This design was run with a modified .lib file in place of the original IHP SG13G2 PDK's. Gate delays, capacitances and power were changed (see the excerpt below), so these are not the results of the original IHP SG13G2. The PDK's .lef, .gds and wire RC files are unchanged.

`config.mk`:
```
export PLATFORM = ihp-sg13g2
export DESIGN_NAME = mem_access_ctrl
export DESIGN_NICKNAME = d
export VERILOG_FILES = /design/src/rtl/mem_access_ctrl.sv
export SDC_FILE = /design/constraint.sdc
export NUM_CORES = 1
export LEC_CHECK = 0
export BUFFER_PORTS_ARGS = -buffer_cell sg13g2_buf_2
export CAP_MARGIN = 25
export CORE_MARGIN = 25
export CORE_UTILIZATION = 48
export DETAILED_ROUTE_END_ITERATION = 7
export LIB_FILES = /design/modified/sg13g2_stdcell_typ_1p20V_25C.lib
export PLACE_DENSITY_LB_ADDON = 0.1
export SLEW_MARGIN = 20
export SYNTH_ARGS = -nofsm -noshare
export SYNTH_HDL_FRONTEND = slang
export SYNTH_SLANG_ARGS = --single-unit
```
`constraint.sdc`:
```
create_clock -name clk -period 1.2 [get_ports clk]
set_input_delay 0.18 -clock clk [delete_from_list [all_inputs] [get_ports clk]]
set_output_delay 0.18 -clock clk [all_outputs]
set_load 0.05 [all_outputs]
```
`src/rtl/mem_access_ctrl.sv`:
```
// mem_access_ctrl: sequences byte or word memory accesses, with a wait-state timeout.
// Optional macro MEM_WORD_READ_EN enables 16-bit little-endian word reads (HI beat).
`ifndef ADDR_WIDTH
`define ADDR_WIDTH 16
`endif

module mem_access_ctrl #(
    parameter int ADDR_WIDTH = `ADDR_WIDTH,
    parameter int DATA_WIDTH = 8,
    parameter int TIMEOUT    = 15
) (
    input  logic                    clk,
    input  logic                    reset,
    input  logic [ADDR_WIDTH-1:0]   addr_in,
    input  logic [DATA_WIDTH-1:0]   wdata_in,
    input  logic                    req,
    input  logic                    we,
    input  logic                    word,
    output logic                    busy,
    output logic                    done,
    output logic                    err,
    output logic [2*DATA_WIDTH-1:0] rdata,
    output logic [ADDR_WIDTH-1:0]   mem_addr,
    output logic [DATA_WIDTH-1:0]   mem_wdata,
    output logic                    mem_en,
    output logic                    mem_we,
    input  logic [DATA_WIDTH-1:0]   mem_rdata,
    input  logic                    mem_ready
);

    localparam int CW = (TIMEOUT > 1) ? $clog2(TIMEOUT + 1) : 1;
    localparam logic [CW-1:0] TO_LAST = CW'(TIMEOUT - 1);

    typedef enum logic [1:0] {
        IDLE = 2'd0,
        LO   = 2'd1,
        HI   = 2'd2,
        DONE = 2'd3
    } state_t;

    state_t        state;
    logic [CW-1:0] cnt;
    logic          we_q;
    logic          word_eff;
    logic          timed_out;

`ifdef MEM_WORD_READ_EN
    logic          word_q;
    // Word reads only make sense for reads; a word write is a plain byte write.
    assign word_eff = word & ~we;
`else
    // Without word support the port is tied off inside the block.
    assign word_eff = word & 1'b0;
`endif

    // Timeout fires on the last allowed wait cycle of a beat.
    assign timed_out = (TIMEOUT != 0) && (cnt == TO_LAST) && !mem_ready;
    assign busy = (state != IDLE);

    // Access sequencer: latches the request and drives the memory-side beats.
    always_ff @(posedge clk or posedge reset) begin
        if (reset) begin
            state     <= IDLE;
            cnt       <= '0;
            we_q      <= 1'b0;
            done      <= 1'b0;
            err       <= 1'b0;
            rdata     <= '0;
            mem_addr  <= '0;
            mem_wdata <= '0;
            mem_en    <= 1'b0;
            mem_we    <= 1'b0;
`ifdef MEM_WORD_READ_EN
            word_q    <= 1'b0;
`endif
        end else begin
            done <= 1'b0;
            err  <= 1'b0;
            unique case (state)
                IDLE: begin
                    if (req) begin
                        mem_addr  <= addr_in;
                        mem_wdata <= wdata_in;
                        we_q      <= we;
                        cnt       <= '0;
                        mem_en    <= 1'b1;
                        mem_we    <= we;
                        state     <= LO;
`ifdef MEM_WORD_READ_EN
                        word_q    <= word_eff;
                        if (!we) rdata[2*DATA_WIDTH-1:DATA_WIDTH] <= '0;
`endif
                    end
                end
                LO: begin
                    if (mem_ready) begin
                        cnt <= '0;
                        if (!we_q) rdata[DATA_WIDTH-1:0] <= mem_rdata;
`ifdef MEM_WORD_READ_EN
                        if (word_q) begin
                            mem_addr <= mem_addr + 1'b1;
                            mem_we   <= 1'b0;
                            state    <= HI;
                        end else begin
                            done   <= 1'b1;
                            mem_en <= 1'b0;
                            mem_we <= 1'b0;
                            state  <= DONE;
                        end
`else
                        done   <= 1'b1;
                        mem_en <= 1'b0;
                        mem_we <= 1'b0;
                        state  <= DONE;
`endif
                    end else if (timed_out) begin
                        cnt    <= '0;
                        done   <= 1'b1;
                        err    <= 1'b1;
                        mem_en <= 1'b0;
                        mem_we <= 1'b0;
                        state  <= DONE;
                    end else begin
                        cnt <= cnt + 1'b1;
                    end
                end
`ifdef MEM_WORD_READ_EN
                HI: begin
                    if (mem_ready || timed_out) begin
                        if (mem_ready) begin
                            rdata[2*DATA_WIDTH-1:DATA_WIDTH] <= mem_rdata;
                        end
                        cnt    <= '0;
                        done   <= 1'b1;
                        err    <= !mem_ready;
                        mem_en <= 1'b0;
                        mem_we <= 1'b0;
                        state  <= DONE;
                    end else begin
                        cnt <= cnt + 1'b1;
                    end
                end
`endif
                DONE: begin
                    state <= IDLE;
                end
                default: begin
                    mem_en <= 1'b0;
                    mem_we <= 1'b0;
                    state  <= IDLE;
                end
            endcase
        end
    end

endmodule
```
`ihp-sg13g2_excerpts/config.mk`:
```
# Excerpt of ihp-sg13g2/config.mk
# The design's config.mk overrides what is set with ?=.
export DONT_USE_CELLS += \
sg13g2_lgcp_1 \
sg13g2_sighold \
sg13g2_slgcp_1 \
sg13g2_dfrbp_2
export CORE_MARGIN ?= 17.5
export PLACE_DENSITY ?= 0.65
export MIN_ROUTING_LAYER    ?= Metal2
export MAX_ROUTING_LAYER    ?= Metal5
```
`ihp-sg13g2_excerpts/tech.lef`:
```
# Excerpt of ihp-sg13g2/lef/sg13g2_tech.lef
LAYER Metal2
  TYPE ROUTING ;
  DIRECTION VERTICAL ;
  PITCH 0.48 ;
  WIDTH 0.20 ;
END Metal2
LAYER Metal3
  TYPE ROUTING ;
  DIRECTION HORIZONTAL ;
  PITCH 0.42 ;
  WIDTH 0.20 ;
END Metal3
LAYER Metal4
  TYPE ROUTING ;
  DIRECTION VERTICAL ;
  PITCH 0.48 ;
  WIDTH 0.20 ;
END Metal4
LAYER Metal5
  TYPE ROUTING ;
  DIRECTION HORIZONTAL ;
  PITCH 0.42 ;
  WIDTH 0.20 ;
END Metal5
# Excerpt of ihp-sg13g2/lef/sg13g2_stdcell.lef
SITE CoreSite
  CLASS CORE ;
  SIZE 0.48 BY 3.78 ;
END CoreSite
```
`ihp-sg13g2_excerpts/setRC.tcl`:
```
# Excerpt of ihp-sg13g2/setRC.tcl
# kohm/um and pF/um, for estimates until the routed wires are extracted.
set_layer_rc -layer Metal2 -resistance 2.53519E-03 -capacitance 1.69121E-04
set_layer_rc -layer Metal3 -resistance 1.54329E-03 -capacitance 1.82832E-04
set_layer_rc -layer Metal4 -resistance 6.31424E-04 -capacitance 1.66454E-04
set_layer_rc -layer Metal5 -resistance 6.84051E-04 -capacitance 8.57431E-05
set_wire_rc -signal -resistance 2.07259E-03 -capacitance 1.73072E-04
set_wire_rc -clock -resistance 2.48603E-03 -capacitance 1.44812E-04
```
`ihp-sg13g2_excerpts/modified/cells.lib`:
```
/* modified .lib (not the original values) */
/* Excerpt of the modified library that the flow read. Cells: for some kinds of gate, the type with
   the most instances after synthesis (run 1). Some cells of the worst setup path after layout (run
   1) are included. Some of that path's arcs have their delay table, with only the index points near
   the path's slews and loads. Of an arc's conditions, only those that set its delay on the path are
   kept. The other tables are samples, cut to their first index points. Other cells, attributes and
   tables are omitted. */
/* /design/modified/sg13g2_stdcell_typ_1p20V_25C.lib (modified) */
library (sg13g2_stdcell_typ_1p20V_25C) {
  delay_model : table_lookup;
  capacitive_load_unit (1,pf);
  leakage_power_unit : "1pW";
  time_unit : "1ns";
  voltage_unit : "1V";
  nom_voltage : 1.2;
  power_lut_template (POWER_7x7ds1) {
    variable_1 : input_transition_time;
    variable_2 : total_output_net_capacitance;
  }
  lu_table_template (TIMING_DELAY_7x7ds1) {
    variable_1 : input_net_transition;
    variable_2 : total_output_net_capacitance;
  }
  power_lut_template (passive_POWER_7x1ds1) {
    variable_1 : input_transition_time;
  }
  cell (sg13g2_a21oi_1) {
    area : 9.072;
    cell_leakage_power : 60.6728;
    pin (Y) {
      direction : "output";
      function : "!((A1*A2)+B1)";
      timing () {
        related_pin : "A1";
        timing_sense : negative_unate;
        timing_type : combinational;
        cell_rise (TIMING_DELAY_7x7ds1) {
          index_1 ("0.0186, 0.0966");
          index_2 ("0.001, 0.0234");
          values ( \
            "0.0487866, 0.185851", \
            "0.0755537, 0.219608" \
          );
        }
      }
      internal_power () {
        related_pin : "B1";
        rise_power (POWER_7x7ds1) {
          index_1 ("0.0186, 0.0966");
          index_2 ("0.001, 0.0234, 0.039");
          values ( \
            "0.00154335, 0.00185128, 0.00182287", \
            "0.00150244, 0.00168001, 0.00171306" \
          );
        }
      }
    }
    pin (A1) {
      direction : "input";
      capacitance : 0.00265225;
      rise_capacitance : 0.00262761;
      fall_capacitance : 0.00267689;
    }
    pin (A2) {
      direction : "input";
      capacitance : 0.00268355;
      rise_capacitance : 0.00272432;
      fall_capacitance : 0.00264278;
    }
    pin (B1) {
      direction : "input";
      capacitance : 0.0025329;
      rise_capacitance : 0.00259494;
      fall_capacitance : 0.00247086;
    }
  }
  cell (sg13g2_buf_1) {
    area : 7.2576;
    cell_leakage_power : 68.3965;
    pin (X) {
      direction : "output";
      function : "A";
      timing () {
        related_pin : "A";
        timing_sense : positive_unate;
        timing_type : combinational;
        cell_fall (TIMING_DELAY_7x7ds1) {
          index_1 ("0.0966, 0.174");
          index_2 ("0.039, 0.0648");
          values ( \
            "0.196564, 0.260323", \
            "0.220359, 0.284288" \
          );
        }
      }
    }
    pin (A) {
      direction : "input";
      capacitance : 0.00228602;
      rise_capacitance : 0.00231566;
      fall_capacitance : 0.00225639;
    }
  }
  cell (sg13g2_dfrbpq_1) {
    area : 48.9888;
    cell_leakage_power : 316.52;
    pin (Q) {
      direction : "output";
      function : "IQ";
      timing () {
        related_pin : "CLK";
        timing_sense : non_unate;
        timing_type : rising_edge;
        cell_fall (TIMING_DELAY_7x7ds1) {
          index_1 ("0.0186, 0.0966");
          index_2 ("0.001, 0.0234");
          values ( \
            "0.188228, 0.255124", \
            "0.234111, 0.301161" \
          );
        }
      }
    }
    pin (CLK) {
      direction : "input";
      capacitance : 0.00216035;
      rise_capacitance : 0.00231609;
      fall_capacitance : 0.00197865;
      internal_power () {
        rise_power (passive_POWER_7x1ds1) {
          index_1 ("0.0186, 0.0966, 0.174");
          values ( \
            "0.00684902, 0.00660951, 0.00662588" \
          );
        }
      }
    }
    pin (D) {
      direction : "input";
      capacitance : 0.0011073;
      rise_capacitance : 0.00109943;
      fall_capacitance : 0.00111518;
    }
    pin (RESET_B) {
      direction : "input";
      capacitance : 0.00396759;
      rise_capacitance : 0.00397534;
      fall_capacitance : 0.00396114;
    }
    ff (IQ,IQN) {
      clear : "RESET_B'";
      clocked_on : "CLK";
      next_state : "D";
    }
  }
  cell (sg13g2_inv_1) {
    area : 5.4432;
    cell_leakage_power : 40.322;
    pin (Y) {
      direction : "output";
      function : "!(A)";
      timing () {
        related_pin : "A";
        timing_sense : negative_unate;
        timing_type : combinational;
        cell_rise (TIMING_DELAY_7x7ds1) {
          index_1 ("0.0186, 0.0966");
          index_2 ("0.001, 0.0234, 0.039");
          values ( \
            "0.0207703, 0.0857459, 0.129418", \
            "0.0402317, 0.128653, 0.174065" \
          );
        }
      }
    }
    pin (A) {
      direction : "input";
      capacitance : 0.00260938;
      rise_capacitance : 0.00265647;
      fall_capacitance : 0.0025623;
    }
  }
  cell (sg13g2_mux2_1) {
    area : 18.144;
    cell_leakage_power : 167.511;
    pin (X) {
      direction : "output";
      function : "(!S*A0)+(S*A1)";
      timing () {
        related_pin : "S";
        timing_sense : negative_unate;
        timing_type : combinational;
        when : "(A0 * !A1)";
        cell_rise (TIMING_DELAY_7x7ds1) {
          index_1 ("0.174, 0.3294, 0.6408");
          index_2 ("0.001, 0.0234");
          values ( \
            "0.147529, 0.207837", \
            "0.173102, 0.233466", \
            "0.208466, 0.269037" \
          );
        }
      }
      internal_power () {
        related_pin : "S";
        rise_power (POWER_7x7ds1) {
          index_1 ("0.0186, 0.0966");
          index_2 ("0.001, 0.0234, 0.039");
          values ( \
            "0.00635374, 0.00662016, 0.00663941", \
            "0.0062898, 0.00654271, 0.00658359" \
          );
        }
      }
    }
    pin (A0) {
      direction : "input";
      capacitance : 0.00261372;
      rise_capacitance : 0.00265363;
      fall_capacitance : 0.0025738;
    }
    pin (A1) {
      direction : "input";
      capacitance : 0.00271153;
      rise_capacitance : 0.00275129;
      fall_capacitance : 0.00267178;
    }
    pin (S) {
      direction : "input";
      capacitance : 0.00474729;
      rise_capacitance : 0.00479079;
      fall_capacitance : 0.00470379;
    }
  }
  cell (sg13g2_nand2_1) {
    area : 7.2576;
    cell_leakage_power : 49.5598;
    pin (Y) {
      direction : "output";
      function : "!(A*B)";
    }
    pin (A) {
      direction : "input";
      capacitance : 0.00308795;
      rise_capacitance : 0.00313257;
      fall_capacitance : 0.00304332;
    }
    pin (B) {
      direction : "input";
      capacitance : 0.00318659;
      rise_capacitance : 0.00331275;
      fall_capacitance : 0.00306041;
    }
  }
  cell (sg13g2_nand2_2) {
    area : 10.8864;
    pin (Y) {
      direction : "output";
      function : "!(A*B)";
      timing () {
        related_pin : "B";
        timing_sense : negative_unate;
        timing_type : combinational;
        cell_fall (TIMING_DELAY_7x7ds1) {
          index_1 ("0.0186, 0.0966");
          index_2 ("0.001, 0.0468, 0.078");
          values ( \
            "0.0368938, 0.146504, 0.219645", \
            "0.063091, 0.187168, 0.261097" \
          );
        }
      }
    }
    pin (A) {
      direction : "input";
      capacitance : 0.00598303;
      rise_capacitance : 0.00608212;
      fall_capacitance : 0.00588396;
    }
    pin (B) {
      direction : "input";
      capacitance : 0.00611305;
      rise_capacitance : 0.00636897;
      fall_capacitance : 0.00585713;
    }
  }
  cell (sg13g2_nor2_2) {
    area : 10.8864;
    pin (Y) {
      direction : "output";
      function : "!(A+B)";
      timing () {
        related_pin : "B";
        timing_sense : negative_unate;
        timing_type : combinational;
        cell_rise (TIMING_DELAY_7x7ds1) {
          index_1 ("0.0186, 0.0966");
          index_2 ("0.001, 0.0234, 0.039");
          values ( \
            "0.0229851, 0.0734947, 0.107281", \
            "0.0381728, 0.0985991, 0.133144" \
          );
        }
      }
    }
    pin (A) {
      direction : "input";
      capacitance : 0.00504889;
      rise_capacitance : 0.00500911;
      fall_capacitance : 0.00508866;
    }
    pin (B) {
      direction : "input";
      capacitance : 0.00487576;
      rise_capacitance : 0.00500347;
      fall_capacitance : 0.00474803;
    }
  }
  cell (sg13g2_nor3_1) {
    area : 9.072;
    cell_leakage_power : 71.3131;
    pin (Y) {
      direction : "output";
      function : "!(A+B+C)";
    }
    pin (A) {
      direction : "input";
      capacitance : 0.00261955;
      rise_capacitance : 0.00258401;
      fall_capacitance : 0.00265508;
    }
    pin (B) {
      direction : "input";
      capacitance : 0.00262937;
      rise_capacitance : 0.00262101;
      fall_capacitance : 0.00263774;
    }
    pin (C) {
      direction : "input";
      capacitance : 0.00252192;
      rise_capacitance : 0.00258928;
      fall_capacitance : 0.00245457;
    }
  }
  cell (sg13g2_o21ai_1) {
    area : 9.072;
    cell_leakage_power : 72.1848;
    pin (Y) {
      direction : "output";
      function : "!((A1+A2)*B1)";
      timing () {
        related_pin : "A1";
        timing_sense : negative_unate;
        timing_type : combinational;
        cell_rise (TIMING_DELAY_7x7ds1) {
          index_1 ("0.0186, 0.0966, 0.174");
          index_2 ("0.001, 0.0234");
          values ( \
            "0.0761993, 0.254935", \
            "0.108697, 0.291876", \
            "0.129828, 0.323492" \
          );
        }
      }
    }
    pin (A1) {
      direction : "input";
      capacitance : 0.00289953;
      rise_capacitance : 0.00297919;
      fall_capacitance : 0.00281987;
    }
    pin (A2) {
      direction : "input";
      capacitance : 0.00287292;
      rise_capacitance : 0.00303368;
      fall_capacitance : 0.00271215;
    }
    pin (B1) {
      direction : "input";
      capacitance : 0.00276028;
      rise_capacitance : 0.00283767;
      fall_capacitance : 0.00268289;
    }
  }
  cell (sg13g2_tielo) {
    area : 7.2576;
    cell_leakage_power : 41.0721;
    pin (L_LO) {
      direction : "output";
      function : "0";
    }
  }
}
```
(results with the modified .lib)
**Yosys cells after proc, flatten, opt, wreduce, memory -nomap -nowiden**

Index checks and enable logic that the tools add are counted.

- Bitwise gates (word level): 2
- $add $sub $neg: 1
- Multiplexer cells: 19
- Reductions and logical operators: 10
- Eq/ne operators: 5

Operators with widths:

| kind | count |
|---|---|
| $mux W4 | 3 |
| $mux W1 | 9 |
| $pmux W4 S2 | 1 |
| $mux W2 | 3 |
| $pmux W1 S3 | 2 |
| $reduce_and A2 Y1 | 3 |
| $reduce_and A3 Y1 | 2 |
| $add A4 B1 Y4 const B | 1 |
| $eq A4 B4 Y1 const B | 1 |
| $pmux W2 S2 | 1 |
| $reduce_bool A2 Y1 | 2 |
| $ne A3 B3 Y1 const B | 1 |
| $eq A2 B1 Y1 const B | 1 |
| $eq A2 B2 Y1 const B | 1 |
| $logic_not A2 Y1 | 1 |
| $ne A2 B2 Y1 const B | 1 |
| $not A1 Y1 | 2 |
| $logic_and A1 B1 Y1 | 1 |
| $logic_not A1 Y1 | 1 |

- Bits in registers: 43

**Longest topological paths before layout**

Gate-level depths: netlist (run 1).

- Depth in word-level cells: 5
- Depth in mapped cells: 4
- Gate-level depth less buffers: 4

**Worst setup path before layout (run 1)**

OpenSTA, ideal clock, no wires.

- Path type: register -> register
- From: reg state[0]
- To: reg rdata[0]
- Arrival: 0.773 ns
- Required time: 1.051 ns
- Path buffers: 1
- Cell stages (with the launch flop): 5
- Setup slack: 0.278 ns
- Path through: dfrbpq_1 -> nand2b_1 -> nor3_1 -> buf_4 -> mux2_1

- Longest elaborated chain between the ends: 2

RTL lines:

| element | RTL line | source |
|---|---|---|
| from (decl) | 41 | `state_t state;` |
| from (signal assigned) | 63 | `state <= IDLE;` |
| from (signal assigned) | 88 | `state <= LO;` |
| from (signal assigned) | 114 | `state <= DONE;` |
| $eq A2 B1 Y1 | 79 | `unique case (state)` |
| $reduce_and A3 Y1 (no source line) | n/a |  |
| to (signal, indexed assignment) | 98 | `if (!we_q) rdata[DATA_WIDTH-1:0] <= mem_rdata;` |
| to (decl) | 22 | `output logic [2*DATA_WIDTH-1:0] rdata,` |

No other way between the ends.
A chain may end at the register's enable or synchronous reset.

**Final worst setup path (run 1)**

- From: reg state[0]
- To: reg mem_addr[9]

- Longest elaborated chain between the ends: 2

RTL lines:

| element | RTL line | source |
|---|---|---|
| $logic_not A2 Y1 | 79 |  |
| $reduce_and A2 Y1 (no source line) | n/a |  |
| to (signal assigned) | 82 | `mem_addr <= addr_in;` |
| to (decl) | 23 | `output logic [ADDR_WIDTH-1:0] mem_addr,` |

No other way between the ends.

**The excerpt's cells in the synthesized netlist (run 1)**

Instances and area:

| library cell | count | area (µm²) |
|---|---|---|
| dfrbpq_1 | 43 | 2106.5 |
| mux2_1 | 34 | 616.9 |
| a21oi_1 | 8 | 72.6 |
| buf_1 | 8 | 58.1 |
| inv_1 | 8 | 43.5 |
| o21ai_1 | 6 | 54.4 |
| nor3_1 | 4 | 36.3 |
| nand2_1 | 4 | 29.0 |
| nand2_2 | 1 | 10.9 |
| nor2_2 | 1 | 10.9 |
| tielo | 1 | 7.3 |
| types not in the excerpt (7) | 12 | 130.6 |
| all cells | 130 | 3177.0 |

**Worst setup path after layout (run 1), arc by arc**

With extracted wires. A load is pins plus wire; the timer also models wire resistance, so a delay can differ from the table's value at that load.

- Path type: register -> register
- Clock arrival at the launching flip-flop: 0.2545 ns

Arc by arc:

| library cell | arc | edge in and out | wire delay to the input (ns) | input transition (ns) | fanout | load (pF) | arc delay (ns) | output arrival (ns) |
|---|---|---|---|---|---|---|---|---|
| dfrbpq_1 | CLK to Q | rise to fall | 0.0000 | 0.0461 | 6 | 0.0232 | 0.2706 | 0.5250 |
| nor2_2 | B to Y | fall to rise | 0.0001 | 0.0943 | 3 | 0.0155 | 0.0766 | 0.6017 |
| nand2_2 | B to Y | rise to fall | 0.0001 | 0.0658 | 8 | 0.0467 | 0.1703 | 0.7721 |
| buf_1 | A to X | fall to fall | 0.0006 | 0.1621 | 8 | 0.0498 | 0.2431 | 1.0158 |
| mux2_1 | S to X | fall to rise | 0.0007 | 0.1767 | 1 | 0.0037 | 0.1552 | 1.1717 |

- Arrival: 1.1718 ns
- Required time: 1.3154 ns
- Setup slack: 0.1437 ns

(results with the modified .lib)
==> impl_metrics.yaml, run 1 <==
placed_design:
  port_buffers: 73
  routabilityCongestion: 0.556
  pre_cts_ws_ps: 147
  placedCellCount: 212
  dp_hpwl_um: 5530
pwr:
  p_total_mw: 4.17
  pwr-share-comb_pct: 41.6
  leakage_nw: 119
  p_int_mw: 2.43
  p_per_area_mw_per_mm2: 1030
  clockPowerShare_pct: 13.0
  seqPwrFrac_pct: 45.4
  irDropWorstVdd_v: 0.00364
  p_sw_share_pct: 41.8
  p_switching_mw: 1.74
sta:
  period_minus_slack_ps: 1060
  slew_viol_final: 0
  worst_pin_slew_ps: 309
  fanout_violations: 0
  hold_ws_ps: 63.5
  finalSetupViolCount: 0
  hold_violations: 0
  fmaxAchievable_mhz: 947
  setup_tns_ps: 0
  period_share_pct: 88.0
  slew_headroom_pct: 87.7
  fin_ws_ps: 144
  grt_setup_unrepaired: "no"
  clock_skew_ps: 4.61
logic_synthesis:
  synth_cells: 130
  yosysWarnings: 1
  synth.distinct_cells: 18
  ys_seq_area_share_pct: 66.3
  synth_area_mm2: 0.00318
  synth_area_per_cell_um2: 24.4
  ys_ff_latch: 43
floorplan:
  num_io_pins: 83
  tapCellCount: 0
  core_mm2: 0.00640
  die-area_mm2: 0.0173
  num_rows: 21
  initial_core_util_pct: 49.6
  die_h_um: 131
  fp.dieW_um: 131
route:
  via_per_inst: 5.26
  routed_wl_um: 6760
  first_pass_iters: 3
  drt_iter0_markers: 58
  drc: 0
  ant_nets: 0
  wl_per_cell_um: 29.9
  vias: 1189
grt:
  grt_pass1_wl_um: 10100
  grt_usage_pct: 5.55
  antenna_found_initial: 0
  grt_overflow_total: 0
  grt_pass1_vias: 1377
  grt_max_degree: 9
clocking:
  clk_latency_ps: 260
  clk_path_buf_depth: 2
  post-cts-setup-buffer-count: 0
  cts_made_buffers: 9
  h-tree-depth: 3
  cts_tree: "done"
  root_buffer: "buf_4"
  hold_buffers: 0
  cts_resized: 0
  clock-sinks: 43
  path_clk_slew_ps: 50
worst_setup_path:
  cp_cell_sequence: "nor2_2 -> nand2_2 -> buf_1 -> mux2_1"
  end_kind: "register"
  cp.arrival_ps: 1170
  cp-start-kind: "register"
  cp.required_ps: 1320
  cp_slowest_stage_delay_ps: 270
  slowest_stage: "dfrbpq_1"
  setup.worst_path.class: "register to register"
  worstPathMaxFanout: 8
  regToRegSetupSlack_ps: 140
layout:
  drive_gt1_share_pct: 39.8
  fin_nets: 261
  syn_to_final_growth_pct: 28.0
  instances_no_fill: 226
  diodes: 0
run:
  cap_violations: 0
run_status:
  outcome: "finished, final reports clean"
hold_path:
  hold_path.class: "input pin to register"
## power groups by stage
stage / logic (mW) / clock network, mW / registers, mW
2_1_floorplan: 0.374 / 0 / 2.74
3_3_place_gp: 1.75 / 0 / 1.89
3_5_place_dp: 1.77 / 0 / 1.91
4_1_cts: 1.77 / 0.555 / 1.91
5_1_grt: 1.85 / 0.612 / 1.95
6_report: 1.74 / 0.542 / 1.89
## synth_stat cells
| master | instances | area share, % |
|---|---|---|
| a21oi_1 | 8 | 2.3 |
| a21oi_2 | 1 | 0.46 |
| buf_1 | 8 | 1.8 |
| buf_4 | 3 | 1.4 |
| dfrbpq_1 | 43 | 66 |
| inv_1 | 8 | 1.4 |
| inv_4 | 1 | 0.34 |
| mux2_1 | 34 | 19 |
| nand2_1 | 4 | 0.91 |
| nand2_2 | 1 | 0.34 |
| nand2b_1 | 1 | 0.29 |
| nand3_1 | 1 | 0.29 |
| nand4_1 | 2 | 0.69 |
| nor2_1 | 3 | 0.69 |
| nor2_2 | 1 | 0.34 |
| nor3_1 | 4 | 1.1 |
| o21ai_1 | 6 | 1.7 |
| tielo | 1 | 0.23 |
## critical path, delay by kind of cell (launching register included)
kind / cells / cell delay, ps
AND/OR/NAND/NOR: 2 / 250
buffers and inverters: 1 / 240
multiplexers: 1 / 160
flip-flops: 1 / 270
## per-stage QoR
step | area [um^2] | util (%)
after floorplan | 3230 | -
after global placement | 3900 | 60.9
after detailed placement | 3900 | 60.9
after CTS | 4070 | 63.5
after global routing | 4070 | 63.5
final | 4070 | 63.5
## flip-flops by register name (all words and copies together), names as in the netlist
signal     cells
mem_addr      16
mem_we         1
mem_en         1
err            1
cnt            4
we_q           1
mem_wdata      8
rdata          8
done           1
state          2
## worst paths after layout
| check | from | end | cells past startpoint |
|---|---|---|---|
| max | state[0] | mem_addr[9] | 4 |
| min | mem_ready | err | 2 |
| max reg2reg | state[0] | mem_addr[9] | 4 |
| min reg2reg | mem_en | mem_en | 2 |
| max in group asynchronous | reset | mem_addr[1] | 4 |
| min in group asynchronous | reset | mem_addr[11] | 2 |
## cell type report
type | count | area (um^2)
Clock buffer | 14 | 167
Fill cell | 309 | 2330
Inverter | 9 | 54.4
Multi-Input combinational cell | 66 | 907
Sequential cell | 43 | 2110
Tie cell | 8 | 58.1
Timing Repair Buffer | 86 | 775
## layer usage
| layer | wire [um] | track usage [%] | vias up |
|---|---|---|---|
| Metal1 | - | - | 655 |
| Metal2 | 3580 | 13.4 | 526 |
| Metal3 | 3150 | 9.26 | 8 |
| Metal4 | 26 | 0 | 0 |
| Metal5 | 0 | 0 | - |
## kinds of logic after synthesis
logic type	after synthesis	synth area share [%]
AO/OA/AOI/OAI	15	4.45
multiplexers	34	19.4
buffers and inverters	20	4.91
flip-flops	43	66.3
other	1	0.228
AND/OR/NAND/NOR	17	4.68
## layout by cell type, fill, tap and decap left out, types with 3 or more instances in the layout
cell type,instances
nor3_1,4
mux2_1,34
buf_2,75
dfrbpq_1,43
buf_1,14
nor2_1,3
inv_1,8
tielo,8
buf_4,11
o21ai_1,6
nand2_1,4
a21oi_1,8
(Power assumes the default switching activity.)
==> run 2: changes to the inputs <==
- REMOVE_ABC_BUFFERS: unset -> 1
(results with the modified .lib)
==> run 2 against run 1 <==
Via count up 2.5%. Clock power down 2%. First-iteration DRC count up 1.7%. Power down 0.12%. Register-to-register slack better by 80 ps. Flip-flop and latch count unchanged. Fmax up 8.0%. Critical path depth up 1. Sequential power about the same. Hold slack better by 20 ps. Critical endpoint is now cnt[1]. Largest power group unchanged. Die area unchanged.
==> impl_metrics.yaml, run 2 (synthesis gave the netlist of run 1 again) <==
run:
  cap_violations: 0
worst_setup_path:
  reg2reg_depth: 5
  regToRegSetupSlack_ps: 220
  rr_startpoint: "state[0]"
  timing.rr.end: "cnt[1]"
  cp-start-kind: "register"
  worstPathMaxFanout: 6
  cp.required_ps: 1290
  setup.worst_path.class: "register to register"
  end_kind: "register"
  cp.arrival_ps: 1070
floorplan:
  num_io_pins: 83
  die_h_um: 131
  tapCellCount: 0
  die-area_mm2: 0.0173
  fp.dieW_um: 131
  initial_core_util_pct: 49.6
  core_mm2: 0.00640
  num_rows: 21
sta:
  finalSetupViolCount: 0
  hold_violations: 0
  period_share_pct: 81.5
  slew_headroom_pct: 90.9
  fmaxAchievable_mhz: 1020
  fin_ws_ps: 222
  clock_skew_ps: 3.93
  grt_setup_unrepaired: "no"
  fanout_violations: 0
  slew_viol_final: 0
  worst_pin_slew_ps: 228
  period_minus_slack_ps: 978
  setup_tns_ps: 0
clocking:
  h-tree-depth: 3
  root_buffer: "buf_4"
  cts_resized: 0
  hold_buffers: 0
  clock-sinks: 43
  post-cts-setup-buffer-count: 0
  path_clk_slew_ps: 50
  clk_path_buf_depth: 2
  cts_tree: "done"
  clk_latency_ps: 250
  cts_made_buffers: 9
route:
  vias: 1219
  via_per_inst: 5.35
  drc: 0
  route.metal3.wl_um: 2830
  drt-metal2-wl_um: 3740
  dr_wl_metal4_um: 42
  drt_iter0_markers: 59
  ant_nets: 0
  wl_per_cell_um: 29.0
  routed_wl_um: 6610
  first_pass_iters: 4
placed_design:
  dp_hpwl_um: 5550
  place_area_mm2: 0.00390
  routabilityCongestion: 0.552
  pre_cts_ws_ps: 230
  port_buffers: 73
layout:
  final_area_mm2: 0.00407
  most-common-layout-cells: "buf_2, dfrbpq_1, mux2_1"
  fin_nets: 263
  top_register: "mem_addr"
  layout_commonest_cell: "buf_2"
  drive_gt1_share_pct: 39.0
  syn_to_final_growth_pct: 28.1
  largest_reg_flops: 16
  reg.largest.list: "mem_addr x16, mem_wdata x8, rdata x8"
  diodes: 0
pwr:
  leakage_nw: 119
  irDropWorstVdd_v: 0.00745
  p_per_area_mw_per_mm2: 1020
grt:
  grt_pass1_vias: 1336
  antenna_found_initial: 0
  grt_usage_pct: 5.25
  grt_max_degree: 9
  grt_pass1_wl_um: 9650
  grt_overflow_total: 0
hold_path:
  hold_path.class: "input pin to register"
  hold_path_startpoint: "mem_ready"
  holdPathStages: 2
  holdPathEnd: "err"
run_status:
  outcome: "finished, final reports clean"
[run 2: layout make-up]
class | count | area, um^2
Timing Repair Buffer | 88 | 777
Clock buffer | 14 | 167
Tie cell | 8 | 58.1
Multi-Input combinational cell | 66 | 907
Fill cell | 314 | 2330
Inverter | 9 | 54.4
Sequential cell | 43 | 2110
[run 2: routing by layer]
metal / share of wire [%] / vias to the layer above / global-route usage (%)
Metal1: - / 664 / -
Metal2: 57 / 545 / 13.4
Metal3: 43 / 10 / 8.20
Metal4: 0.64 / 0 / 0
Metal5: 0 / - / 0
[run 2: worst max path at each step]
stage / from / endpoint / cells after the start
after floorplan: state[0] / rdata[0] / 3
after global placement: state[0] / rdata[2] / 4
after detailed placement: state[0] / mem_addr[13] / 4
after CTS: state[0] / mem_addr[11] / 4
after global routing: state[0] / mem_addr[11] / 4
final: state[0] / cnt[1] / 5
[run 2: worst max-delay path: stages (launching register included)]
cell and delay [ps]:
dfrbpq_1 290, nand2b_1 130, buf_1 130, nor3_1 110, a21oi_1 90, a21oi_1 90
[run 2: through the flow]
step | hold WS [ps] | std cells | total power, mW | utilization (%)
after floorplan | 239 | 126 | 3.10 | -
after global placement | 310 | 214 | 3.64 | 61.0
after detailed placement | 321 | 214 | 3.68 | 61.0
after CTS | 72.9 | 228 | 4.22 | 63.6
after global routing | 56.9 | 228 | 4.39 | 63.6
final | 83.4 | 228 | 4.17 | 63.6
[run 2: where the power goes]
group,total (mW),internal (mW),switching [mW]
Combinational,1.75,0.484,1.26
Sequential,1.89,1.69,0.199
Clock,0.533,0.257,0.277
Total,4.17,2.43,1.74
==> run 3: changes to the inputs <==
- CORE_UTILIZATION: 48 -> 43
- clock period: 1.2 -> 0.8 ns (I/O delays scaled with it)
(results with the modified .lib)
==> run 3 against run 2 <==
The flow now finishes with violations (negative setup slack). Routed wire length up 11%. Cell area up 24%. Power up 83%. Die area up 7.1%. Clock-buffer cell count unchanged.
==> impl_metrics.yaml, run 3 (synthesis gave the netlist of run 1 again) <==
run_status:
  outcome: "complete, but fails checks"
  failed_checks: "negative setup slack"
placed_design:
  routabilityCongestion: 0.538
  port_buffers: 73
  placedCellCount: 225
  dp_hpwl_um: 5760
  pre_cts_ws_ps: -91.4
clocking:
  path_clk_slew_ps: 50
  cts_tree: "done"
  clk_latency_ps: 260
  hold_buffers: 0
  clk_path_buf_depth: 2
  h-tree-depth: 3
  root_buffer: "buf_4"
  clock-sinks: 43
  cts_made_buffers: 9
grt:
  grt_pass1_vias: 1375
  antenna_found_initial: 0
  grt_max_degree: 9
  grt_pass1_wl_um: 10100
  grt_overflow_total: 0
  grt_usage_pct: 5.25
hold_path:
  hold_path.class: "input pin to register"
  holdPathStages: 2
route:
  drt_iter0_markers: 65
  drc: 0
  ant_nets: 0
  vias: 1283
  first_pass_iters: 4
  routed_wl_um: 7360
  via_per_inst: 5.17
  wl_per_cell_um: 29.7
worst_setup_path:
  setup.worst_path.class: "register to primary output"
  cp_cell_sequence: "buf_2 -> nor2_2 -> buf_8 -> inv_8 -> buf_16"
  reg2reg_depth: 6
  cp.arrival_ps: 840
  path_depth: 5
  end_kind: "primary output"
  cp.required_ps: 680
  worstPathMaxFanout: 2
  path_buf_inv: 4
  slowest_stage: "dfrbpq_1"
  cp_slowest_stage_delay_ps: 220
  crit_family: "buffers and inverters"
  cp-start-kind: "register"
sta:
  period_share_pct: 120
  fanout_violations: 0
  fmaxAchievable_mhz: 1040
  period_minus_slack_ps: 963
  hold_ws_ps: 51.9
  slew_viol_final: 0
  grt_setup_unrepaired: "yes"
  setup_tns_ps: -4470
  fin_ws_ps: -163
  finalSetupViolCount: 41
  worst_pin_slew_ps: 137
  clock_skew_ps: 6.53
  hold_violations: 0
  slew_headroom_pct: 94.5
run:
  cap_violations: 0
layout:
  most-common-layout-cells: "buf_2, buf_8, mux2_1"
  syn_to_final_growth_pct: 58.5
  top_register: "mem_addr"
  multi_input_area_um2: 973
  fin_nets: 283
  reg.largest.list: "mem_addr x16, mem_wdata x8, rdata x8"
  fill_cells: 293
  drive_gt1_share_pct: 55.2
  instances_no_fill: 248
  largest_reg_flops: 16
  layout.area.seq_mm2: 0.00214
  diodes: 0
floorplan:
  num_rows: 22
  die_h_um: 136
  core_mm2: 0.00711
  fp.dieW_um: 136
  tapCellCount: 0
  initial_core_util_pct: 44.7
  die-area_mm2: 0.0185
  num_io_pins: 83
pwr:
  p_int_mw: 4.71
  p_sw_share_pct: 38.2
  p_per_area_mw_per_mm2: 1510
  irDropWorstVdd_v: 0.00839
  p_total_mw: 7.61
  seqPwrFrac_pct: 40.2
  leakage_nw: 125
  pwr-share-comb_pct: 49.1
  p_switching_mw: 2.91
  clockPowerShare_pct: 10.7
-- run 3: cell types whose count changed in the layout (fill, tap and decap cells not counted), sizes merged --
cell	change
buf	+20
-- run 3: path summary, 6_finish.rpt --
path | startpoint | to | slack [ps]
min reg2reg | we_q | we_q | 370
min | addr_in[9] | mem_addr[9] | 50
max | state[0] | busy | -160
min in group asynchronous | reset | mem_wdata[0] | 250
max reg2reg | state[0] | cnt[2] | -140
max in group asynchronous | reset | state[0] | 380
-- run 3: area by class of cell --
class                           count  share of cell area (%)
Clock buffer                       14                    3.32
Timing Repair Buffer              108                    32.3
Tie cell                            8                    1.15
Sequential cell                    43                    42.6
Inverter                            9                    1.37
Multi-Input combinational cell     66                    19.3
-- run 3: layer usage --
layer,wire (um),part of all wire [%],up-vias,global-route usage [%]
Metal4,39,0.53,0,0
Metal1,-,-,697,-
Metal2,4380,60,576,13.9
Metal3,2940,40,10,7.83
Metal5,0,0,-,0
-- run 3: power by group through the flow --
stage | sequential [mW] | combinational (mW) | clock [mW]
floorplan | 4.12 | 0.538 | 0
global placement | 2.82 | 2.72 | 0
detailed placement | 2.84 | 2.75 | 0
CTS | 2.84 | 2.91 | 0.837
global route | 3.15 | 3.92 | 0.913
finish | 3.06 | 3.74 | 0.813
-- run 3: timing repair --
action | in CTS | in global routing
setup buffers | 7 | 3
pin swaps | 5 | 6
setup endpoints to repair | 47 | 79
cloned | 0 | 0
gates resized for setup | 27 | 91
-- run 3: metrics by stage --
step	cell area [um^2]	utilization [%]
2_1_floorplan	3130	-
3_3_place_gp	4090	57.6
3_5_place_dp	4090	57.6
4_1_cts	4450	62.7
5_1_grt	5030	70.9
6_report	5030	70.9
